<file path="src/rtl/hp_manager_if.sv">
// Game-logic side of the HP manager: play requests in, HP and status flags out.
interface hp_manager_if;
    logic       START;
    logic       DAMAGE;
    logic       HEAL;
    logic [3:0] OUT_HP;
    logic       DEAD;
    logic       INVULN;
    logic       HIT;

    modport master (output START, DAMAGE, HEAL, input OUT_HP, DEAD, INVULN, HIT);
    modport slave  (input START, DAMAGE, HEAL, output OUT_HP, DEAD, INVULN, HIT);
endinterface

</file>
<file path="src/rtl/hp_manager.sv">
// Saturating hit-point counter with post-hit invulnerability window and a
// restartable DEAD state; feeds the 4-bit HP value to the LED bar display.
module hp_manager #(
    parameter int MAX_HP        = 10,
    parameter int INIT_HP       = 10,
    parameter int DMG_STEP      = 1,
    parameter int HEAL_STEP     = 1,
    parameter int INVULN_CYCLES = 25000000
) (
    input  logic         CLK,
    input  logic         RST,
    hp_manager_if.slave  bus
);

    typedef enum logic [1:0] {
        ST_IDLE,
        ST_ALIVE,
        ST_INVULN,
        ST_DEAD
    } state_t;

    localparam logic [4:0]  MAX5       = 5'(MAX_HP);
    localparam logic [4:0]  DSTEP5     = 5'(DMG_STEP);
    localparam logic [4:0]  HSTEP5     = 5'(HEAL_STEP);
    localparam logic [3:0]  INIT4      = 4'(INIT_HP);
    localparam logic [24:0] TIMER_LOAD = 25'(INVULN_CYCLES - 1);

    // 5-bit intermediates keep the compare honest before the result is narrowed.
    function automatic logic [3:0] sat_sub(input logic [3:0] hp, input logic [4:0] step);
        logic [4:0] diff;
        diff = {1'b0, hp} - step;
        if ({1'b0, hp} <= step) return 4'd0;
        return diff[3:0];
    endfunction

    function automatic logic [3:0] sat_add(input logic [3:0] hp, input logic [4:0] step);
        logic [4:0] sum;
        sum = {1'b0, hp} + step;
        if (sum > MAX5) return MAX5[3:0];
        return sum[3:0];
    endfunction

    state_t      state_q, state_d;
    logic [3:0]  hp_q, hp_d;
    logic [24:0] timer_q, timer_d;
    logic        hit_q, hit_d;
    logic        dead_q, invuln_q;
    logic        dmg_prev_q, heal_prev_q;
    logic        dmg_edge, heal_edge;
    logic [3:0]  hp_after_dmg, hp_after_heal;

    assign dmg_edge      = bus.DAMAGE & ~dmg_prev_q;
    assign heal_edge     = bus.HEAL & ~heal_prev_q;
    assign hp_after_dmg  = sat_sub(hp_q, DSTEP5);
    assign hp_after_heal = sat_add(hp_q, HSTEP5);

    always_comb begin
        state_d = state_q;
        hp_d    = hp_q;
        timer_d = timer_q;
        hit_d   = 1'b0;
        case (state_q)
            ST_IDLE: begin
                if (bus.START) begin
                    state_d = ST_ALIVE;
                    hp_d    = INIT4;
                end
            end
            ST_ALIVE: begin
                // Damage wins over a coincident heal.
                if (dmg_edge) begin
                    hp_d  = hp_after_dmg;
                    hit_d = 1'b1;
                    if (hp_after_dmg == 4'd0) begin
                        state_d = ST_DEAD;
                    end else begin
                        state_d = ST_INVULN;
                        timer_d = TIMER_LOAD;
                    end
                end else if (heal_edge) begin
                    hp_d = hp_after_heal;
                end
            end
            ST_INVULN: begin
                if (heal_edge) hp_d = hp_after_heal;
                if (timer_q == 25'd0) state_d = ST_ALIVE;
                else                  timer_d = timer_q - 25'd1;
            end
            ST_DEAD: begin
                hp_d = 4'd0;
                if (bus.START) begin
                    state_d = ST_ALIVE;
                    hp_d    = INIT4;
                end
            end
            default: state_d = ST_IDLE;
        endcase
    end

    // Status flags are registered from the next state so they line up with HP/HIT.
    always_ff @(posedge CLK or negedge RST) begin
        if (!RST) begin
            state_q     <= ST_IDLE;
            hp_q        <= 4'd0;
            timer_q     <= 25'd0;
            hit_q       <= 1'b0;
            dead_q      <= 1'b0;
            invuln_q    <= 1'b0;
            dmg_prev_q  <= 1'b0;
            heal_prev_q <= 1'b0;
        end else begin
            state_q     <= state_d;
            hp_q        <= hp_d;
            timer_q     <= timer_d;
            hit_q       <= hit_d;
            dead_q      <= (state_d == ST_DEAD);
            invuln_q    <= (state_d == ST_INVULN);
            dmg_prev_q  <= bus.DAMAGE;
            heal_prev_q <= bus.HEAL;
        end
    end

    assign bus.OUT_HP = hp_q;
    assign bus.DEAD   = dead_q;
    assign bus.INVULN = invuln_q;
    assign bus.HIT    = hit_q;

endmodule

</file>
<file path="src/flat_wrapper.sv">
// flat-port wrapper written by rule: the top's interface ports become plain ports
module hp_manager_flat 
#(
    parameter int MAX_HP        = 10,
    parameter int INIT_HP       = 10,
    parameter int DMG_STEP      = 1,
    parameter int HEAL_STEP     = 1,
    parameter int INVULN_CYCLES = 25000000
)
  (CLK, RST, bus_START, bus_DAMAGE, bus_HEAL, bus_OUT_HP, bus_DEAD, bus_INVULN, bus_HIT);
  hp_manager_if bus_i ();
  input  logic CLK;
  input  logic RST;
  input wire logic [$bits(bus_i.START)-1:0] bus_START;
  input wire logic [$bits(bus_i.DAMAGE)-1:0] bus_DAMAGE;
  input wire logic [$bits(bus_i.HEAL)-1:0] bus_HEAL;
  output wire logic [$bits(bus_i.OUT_HP)-1:0] bus_OUT_HP;
  output wire logic [$bits(bus_i.DEAD)-1:0] bus_DEAD;
  output wire logic [$bits(bus_i.INVULN)-1:0] bus_INVULN;
  output wire logic [$bits(bus_i.HIT)-1:0] bus_HIT;
  assign bus_i.START = bus_START;
  assign bus_i.DAMAGE = bus_DAMAGE;
  assign bus_i.HEAL = bus_HEAL;
  assign bus_OUT_HP = bus_i.OUT_HP;
  assign bus_DEAD = bus_i.DEAD;
  assign bus_INVULN = bus_i.INVULN;
  assign bus_HIT = bus_i.HIT;
  hp_manager #(.MAX_HP(MAX_HP), .INIT_HP(INIT_HP), .DMG_STEP(DMG_STEP), .HEAL_STEP(HEAL_STEP), .INVULN_CYCLES(INVULN_CYCLES)) u_core (.CLK(CLK), .RST(RST), .bus(bus_i));
endmodule
</file>
<file path="config.mk">
export PLATFORM = asap7
export DESIGN_NAME = hp_manager_flat
export DESIGN_NICKNAME = d
export VERILOG_FILES = /design/src/rtl/hp_manager_if.sv /design/src/rtl/hp_manager.sv /design/src/flat_wrapper.sv
export SDC_FILE = /design/constraint.sdc
export NUM_CORES = 1
export LEC_CHECK = 0
export BUFFER_PORTS_ARGS = -buffer_cell BUFx2_ASAP7_75t_R
export CAP_MARGIN = 20
export CORE_MARGIN = 0.75
export CORE_UTILIZATION = 50
export CORNER = TC
export DETAILED_ROUTE_END_ITERATION = 8
export PLACE_DENSITY = 0.69
export SKIP_CTS_REPAIR_TIMING = 1
export SLEW_MARGIN = 30
export SYNTH_ARGS = -nofsm -noshare
export SYNTH_HDL_FRONTEND = slang
export SYNTH_SLANG_ARGS = --single-unit
</file>
<file path="constraint.sdc">
# times in ps, capacitances in fF
create_clock -name CLK -period 768 [get_ports CLK]
set_clock_uncertainty 10 [all_clocks]
set_input_delay 115.2 -clock CLK [delete_from_list [all_inputs] [get_ports CLK]]
set_output_delay 115.2 -clock CLK [all_outputs]
set_load 1 [all_outputs]
</file>
==> results of run 1 <==
==> how the worst max path moves through the flow <==
stage	cells after the start	startpoint	slack (ps)	end
3_5_place_dp	6	bus_DAMAGE	402	u_core.timer_q[22]
4_1_cts	4	u_core.bus.OUT_HP[1]	409	u_core.timer_q[11]
6_report	6	u_core.timer_q[1]	408	u_core.timer_q[22]
5_1_grt	4	u_core.bus.OUT_HP[1]	398	u_core.timer_q[11]
2_1_floorplan	7	bus_DAMAGE	448	u_core.timer_q[21]
3_3_place_gp	5	u_core.timer_q[8]	400	u_core.timer_q[13]
==> layout make-up <==
| type | count | area (um2) | area share |
|---|---|---|---|
| timing repair buffer | 12 | 0.948 | 0.0254 |
| tap | 60 | 1.75 | 0.0468 |
| multi-input combinational | 163 | 17.5 | 0.468 |
| clock buffer | 6 | 0.569 | 0.0152 |
| tie | 36 | 1.57 | 0.0422 |
| inverter | 28 | 1.24 | 0.0332 |
| sequential | 36 | 13.6 | 0.365 |
| clock inverter | 2 | 0.160 | 0.00429 |
==> cell families (layout without fill, tap and decap cells) <==
group                  after synthesis  after routing  synth area share
AND/OR/NAND/NOR                     95             95             0.286
AO/OA/AOI/OAI                       68             68             0.232
buffers and inverters               44             48            0.0765
flip-flops                          36             36             0.404
other                                1             36           0.00130
==> metal layers <==
metal / vias up / part of all wire
M1: 920 / -
M2: 1356 / 0.40
M5: 0 / 0.015
M6: 0 / 0
M3: 85 / 0.53
M4: 16 / 0.052
M7: - / 0
==> cells in the final DEF (no fill, tap or decap), types with 2 or more instances in the layout <==
| cell type | instances |
|---|---|
| INVx1 | 27 |
| NAND2x1 | 19 |
| AO21x1 | 15 |
| AND4x1 | 10 |
| AND5x1 | 8 |
| AND3x1 | 14 |
| BUFx2 | 16 |
| OR3x1 | 5 |
| OA21x2 | 9 |
| OAI21x1 | 9 |
| OAI22x1 | 3 |
| OR2x2 | 8 |
| AND5x2 | 2 |
| AND4x2 | 4 |
| AOI211x1 | 4 |
| NOR2x1 | 7 |
| OR4x1 | 5 |
| OR5x1 | 3 |
| NAND3x1 | 2 |
| OA211x2 | 9 |
| DFFASRHQNx1 | 36 |
| AOI21x1 | 11 |
| TIEHIx1 | 36 |
| AND2x2 | 7 |
| AO22x1 | 3 |
==> power breakdown <==
| group | switching [mW] | internal (mW) |
|---|---|---|
| combinational | 0.00778 | 0.00806 |
| sequential | 0.00568 | 0.0414 |
| clock | 0.0196 | 0.0132 |
==> critical path, cell delays in order, from the launching register on <==
cell and delay (ps):
DFFASRHQNx1 91, AND4x2 53, AND4x2 45, AO21x2 64, AND2x2 43, INVx2 15
OA211x2 33
==> registers in the layout (all words and copies together), names as in the netlist <==
signal and count:
u_core.bus.OUT_HP 4, u_core.bus.HIT 1, u_core.heal_prev_q 1, u_core.dmg_prev_q 1, u_core.bus.DEAD 1, u_core.state_q 2, u_core.timer_q 25, u_core.bus.INVULN 1
==> per-stage QoR <==
stage	cell area, um2	hold WS [ps]
floorplan	35.3	46.3
global placement	36.5	50.1
detailed placement	36.6	50.5
CTS	37.4	49.0
global route	37.4	46.0
finish	37.4	48.1
==> reports/metrics.cfg, run 1 <==
[outcome]
outcome = finished clean

[route]
dr.pass1.iters = 3
dr_wl_m3_um = 313
antenna_left = 0
dr_total_vias = 2377
routed-wl-m4_um = 31
drt-m2-wl_um = 239
wl_per_cell_um = 1.73
routed_wirelength_um = 594
drt_iter0_drc = 94
routed_via_density = 6.93
drc = 0

[synth]
synth_largest_area_cell = DFFASRHQNx1
synthArstFlopShare = 1.00
synth_cells = 244
synth_commonest_cells = DFFASRHQNx1 (36), INVx1 (27), NAND2x1 (19), AO21x1 (15), AND3x1 (14)
synth.most_common_cell = DFFASRHQNx1
synth_seq_cells = 36
ys_types = 35
avgSynthCellArea_um2 = 0.138
ys_seq_area_frac = 0.404
synth_top_cell_area_share = 0.404
synth_warnings = 1
syn_area_um2 = 33.7
synth_area_leaders = DFFASRHQNx1 (40%), NAND2x1 (4.9%), AO21x1 (3.9%)
synth-main-ff-cell = DFFASRHQNx1

[global_route]
grtUsagem4 = 0.0190
track_usage = 0.0802
grt_overflow = 0
grt_pass1_vias = 2167
use_m2 = 0.187
grt_max_degree = 37
busiest_layer = M2
grt_pass1_wl_um = 1010
gr-usage-m3 = 0.165

[sta]
worst_pin_slew_ps = 169
rsz0062_at_grt = false
fin_tns_setup_ps = 0
slew_headroom = 0.473
worst_slack_ps = 408
max_freq_mhz = 2770
setup_viol = 0
fin_crit_ps = 360
hold_viol_final = 0
post-route-period-util = 0.469
slew_viol_final = 0

[placed_design]
place_congestion = 0.583
dp.cells = 335
pre_cts_ws_ps = 402
dp_hpwl_um = 420
portBuffers = 11

[clocking]
cts_buffer_depth = 2
cts_tree = done
h-tree-depth = 2
cts_root_buffer = BUFx2
cts.clk_slew.worst_paths_ps = 37
cts.sinks = 36
numCtsBuffers = 5
clock_latency_ps = 54

[critical_path]
crit_fanout = 26
worstSetupPathType = reg -> reg
cp.required_ps = 808
worstPathArrival_ps = 401
timing.rr.end = u_core.timer_q[22]
r2r_cells = 6
ff2ff_setup_slack_ps = 408
timing.rr.start = u_core.timer_q[1]
crit_path_end_kind = flop
critPathLaunchType = flop

[run]
drv_cap = 0

[worst_hold_path]
holdPathEnd = u_core.timer_q[17]
worstHoldPathCells = 1
hold_path_class = reg -> reg
min-delay-start = u_core.timer_q[17]

[finish]
nFillCells = 382
fin_util = 0.562
drive_gt1_frac = 0.223
fin_nets = 287
instances_no_fill = 343
antenna_cells = 0
area_growth_pct = 10.7

[power]
ir_drop_v = 0.000692
p_leak_nw = 30.2
total_power_mw = 0.0958
p_per_area_nw_per_um2 = 2560

[floorplan]
start_util = 0.507
ios = 12
num_rows = 30
die_x_um = 9.71
core_area_um2 = 66.5
fp.dieH_um = 9.71
dieArea_um2 = 94.4

(Power assumes the default switching activity.)
==> run 2: changes to the inputs <==
- ABC_AREA: not set -> 1
- clock period: 768 -> 370 ps (I/O delays scaled with it)
==> reports/metrics.cfg, run 2 <==
[route]
antenna_left = 0
dr.pass1.iters = 2
drc = 0
routed_via_density = 6.05
routed_wirelength_um = 528
dr_total_vias = 2196
wl_per_cell_um = 1.45
drt_iter0_drc = 44

[clocking]
clock_latency_ps = 52
numCtsBuffers = 5
cts.sinks = 36
cts_buffer_depth = 2
h-tree-depth = 2
cts.clk_slew.worst_paths_ps = 32
cts_tree = done
cts_root_buffer = BUFx2

[power]
power.share.sequential = 0.374
ir_drop_v = 0.00262
p_comb_frac = 0.465
swShare = 0.413
p_int_mw = 0.251
p_leak_nw = 28.5
pwr-share-clk = 0.160
p_per_area_nw_per_um2 = 11000
total_power_mw = 0.428
switchingPower_mw = 0.177

[global_route]
track_usage = 0.0736
grt_pass1_vias = 2072
grt_overflow = 0
grt_pass1_wl_um = 919
grt_max_degree = 37

[synth]
synth_warnings = 1
synth_seq_cells = 36
synth_top_cell_area_share = 0.404
ys_types = 32
synth-main-ff-cell = DFFASRHQNx1
synthArstFlopShare = 1.00
synth_commonest_cells = DFFASRHQNx1 (36), INVx1 (30), NAND2x1 (28), NOR2x1 (22), AO21x1 (18)
synth_largest_area_cell = DFFASRHQNx1
synth_area_leaders = DFFASRHQNx1 (40%), NAND2x1 (7.3%), NOR2x1 (5.7%)
syn_area_um2 = 33.8
synth.most_common_cell = DFFASRHQNx1
synth_cells = 245
avgSynthCellArea_um2 = 0.138
ys_seq_area_frac = 0.404

[critical_path]
worstSetupPathType = reg -> reg
crit_family = simple AND/OR/NAND/NOR gates
critical_path.cell_chain = NAND2x2 > NOR2x2 > NAND2x2 > NOR2x2 > NAND2x2 > AOI21x1 > BUFx6f > AO21x1 > NAND2x2
crit_slowest_cell = DFFASRHQNx1
critPathLaunchType = flop
cpPeakStageDelay_ps = 80
cp.required_ps = 396
critPathMostFrequentCell = NAND2x2
crit_path_end_kind = flop
crit_fanout = 13
worstPathArrival_ps = 372
path_buf_inv = 1

[sta]
setup_viol = 0
slew_viol_final = 0
worst_pin_slew_ps = 160
hold_viol_final = 0
post-route-period-util = 0.937
rsz0062_at_grt = false
slew_headroom = 0.499
max_freq_mhz = 2880
fin_tns_setup_ps = 0
fin_crit_ps = 347
whs_ps = 8.90

[worst_hold_path]
hold_path_class = in -> reg

[floorplan]
core_area_um2 = 66.5
die_x_um = 9.72
ios = 12
fp.dieH_um = 9.72
start_util = 0.508
num_rows = 30
dieArea_um2 = 94.4

[finish]
drive_gt1_frac = 0.248
largest-register = u_core.timer_q
final_cell_mix = DFFASRHQNx1 (36), TIEHIx1 (36), INVx1 (30)
fin_nets = 308
antenna_cells = 0
instances_no_fill = 363
area_growth_pct = 15.5
nFillCells = 378
largest_reg_flops = 25
fin_util = 0.586

[placed_design]
portBuffers = 11
place_congestion = 0.536
dp_hpwl_um = 405
dp.cells = 354

[run]
drv_cap = 0

[outcome]
outcome = finished clean

[run 2: worst paths after layout]
check | slack [ps] | from | end | cells past startpoint
worst min-delay path | 9 | bus_DAMAGE | u_core.dmg_prev_q | 2
worst min register to register | 49 | u_core.bus.OUT_HP[3] | u_core.bus.OUT_HP[3] | 1
max in group asynchronous | 297 | RST | u_core.timer_q[4] | 1
worst max-delay path | 23 | u_core.timer_q[1] | u_core.timer_q[16] | 9
worst max register to register | 23 | u_core.timer_q[1] | u_core.timer_q[16] | 9
min in group asynchronous | 17 | RST | u_core.timer_q[18] | 1
[run 2: final cells by class]
cell class	count	area, um2	area share
sequential	36	13.6	0.350
clock buffer	7	0.714	0.0183
tap	60	1.75	0.0449
multi-input combinational	167	17.8	0.457
tie	36	1.57	0.0404
inverter	35	1.65	0.0423
timing repair buffer	22	1.85	0.0475
[run 2: per-layer routing]
layer / vias to the layer above / global-route usage / wire length [um]
M7: - / 0 / 0
M6: 0 / 0 / 0
M5: 0 / 0.0172 / 10
M4: 15 / 0.0169 / 28
M3: 69 / 0.153 / 282
M2: 1241 / 0.169 / 207
M1: 871 / - / -
[run 2: cells by family after synthesis]
| kind of cell | Yosys count | synth area share |
|---|---|---|
| xor+xnor | 9 | 0.0427 |
| flops | 36 | 0.404 |
| compound gates | 61 | 0.202 |
| simple gates | 97 | 0.283 |
| other cells | 1 | 0.00130 |
| buf+inv | 41 | 0.0674 |
[run 2: power by group through the flow]
stage	Sequential (mW)	Clock (mW)	Combinational [mW]
after floorplan	0.160	0	0.168
after global routing	0.162	0.0731	0.210
after global placement	0.164	0	0.198
after detailed placement	0.164	0	0.199
after CTS	0.160	0.0697	0.200
final	0.160	0.0686	0.199
[run 2: metrics by stage]
stage          cell area [um2]  setup slack (ps)
2_1_floorplan             35.3              46.6
3_3_place_gp              38.1              32.0
3_5_place_dp              38.1              27.2
4_1_cts                   38.8              22.3
5_1_grt                   39.0              7.89
6_report                  39.0              23.4
==> run 3: changes to the inputs <==
- HOLD_SLACK_MARGIN: not set -> 12.0
==> reports/metrics.cfg, run 3 (synthesis results as in run 2) <==
[outcome]
outcome = finished clean

[power]
switchingPower_mw = 0.177
pwr-share-clk = 0.161
p_comb_frac = 0.465
power.share.sequential = 0.374
swShare = 0.413
p_per_area_nw_per_um2 = 11000
p_leak_nw = 28.7
ir_drop_v = 0.00263
p_int_mw = 0.251

[finish]
largest-register = u_core.timer_q
drive_gt1_frac = 0.252
stdcell_area_um2 = 39.1
final_cell_mix = DFFASRHQNx1 (36), TIEHIx1 (36), INVx1 (30)
fin_nets = 310
largest_reg_flops = 25
fin_util = 0.589
area_growth_pct = 15.9
instances_no_fill = 365
antenna_cells = 0

[clocking]
cts.sinks = 36
cts.clk_slew.worst_paths_ps = 33
clock_latency_ps = 52
cts_buffer_depth = 2
cts_root_buffer = BUFx2
h-tree-depth = 2
numCtsBuffers = 5
cts_tree = done

[floorplan]
die_x_um = 9.72
fp.dieH_um = 9.72
num_rows = 30
core_area_um2 = 66.5
ios = 12
start_util = 0.508
dieArea_um2 = 94.4

[critical_path]
worstPathArrival_ps = 372
crit_path_end_kind = flop
critPathLaunchType = flop
crit_family = simple AND/OR/NAND/NOR gates
cp.required_ps = 396
critical_path.cell_chain = NAND2x2 > NOR2x2 > NAND2x2 > NOR2x2 > NAND2x2 > AOI21x1 > BUFx6f > AO21x1 > NAND2x2
path_buf_inv = 1
critPathMostFrequentCell = NAND2x2
crit_fanout = 13
cpPeakStageDelay_ps = 80
crit_slowest_cell = DFFASRHQNx1
worstSetupPathType = reg -> reg

[sta]
hold_viol_final = 0
post-route-period-util = 0.937
slew_headroom = 0.498
max_freq_mhz = 2890
fin_crit_ps = 347
rsz0062_at_grt = false
fin_tns_setup_ps = 0
worst_pin_slew_ps = 160
setup_viol = 0
worst_slack_ps = 23.5
slew_viol_final = 0

[route]
wl_per_cell_um = 1.44
routed-wl-m4_um = 29
drc = 0
dr_total_vias = 2183
dr_wl_m3_um = 280
routed_wirelength_um = 527
antenna_left = 0
drt_iter0_drc = 47
routed_via_density = 5.98
drt-m2-wl_um = 207
dr.pass1.iters = 2

[global_route]
grt_max_degree = 37
grt_pass1_vias = 2072
grt_overflow = 0
track_usage = 0.0736
grt_pass1_wl_um = 919

[run]
drv_cap = 0

[placed_design]
dp_hpwl_um = 405
dp.cells = 354
portBuffers = 11
pre_cts_ws_ps = 27.2
place_congestion = 0.536
placed_area_um2 = 38.1

[worst_hold_path]
hold_path_class = in -> async

## run 3: changes by cell type in the layout (fill, tap and decap cells not counted), sizes merged
cell and delta:
BUF +2
## run 3: power by group through the flow
stage	Clock [mW]	Sequential (mW)	Combinational (mW)
floorplan	0	0.160	0.168
global placement	0	0.164	0.198
detailed placement	0	0.164	0.199
CTS	0.0697	0.160	0.200
global route	0.0731	0.162	0.211
finish	0.0688	0.160	0.199
## run 3: per-layer routing
layer  part of all wire  track usage
M5                0.019       0.0172
M6                    0            0
M7                    0            0
M4                0.055       0.0169
M3                 0.53        0.153
M2                 0.39        0.169
## run 3: cell type report
cell class	instances	area, um2
sequential	36	13.6
inverter	35	1.65
clock buffer	7	0.714
tie	36	1.57
multi-input combinational	167	17.8
fill	380	27.4
timing repair buffer	24	2.00
tap	60	1.75
## run 3: metrics by stage
step           power (mW)  hold slack (ps)
2_1_floorplan       0.329             24.3
6_report            0.429             16.5
4_1_cts             0.430            -9.35
5_1_grt             0.446             20.0
3_5_place_dp        0.363             49.7
3_3_place_gp        0.362             49.3
## run 3: path summary, 6_finish.rpt
kind,depth (start not counted),endpoint,slack (ps),start
max in group asynchronous,1,u_core.timer_q[4],296,RST
min reg2reg,1,u_core.bus.OUT_HP[3],49,u_core.bus.OUT_HP[3]
max,9,u_core.timer_q[16],23,u_core.timer_q[1]
max reg2reg,9,u_core.timer_q[16],23,u_core.timer_q[1]
min,1,u_core.timer_q[18],17,RST
min in group CLK,3,u_core.dmg_prev_q,25,bus_DAMAGE
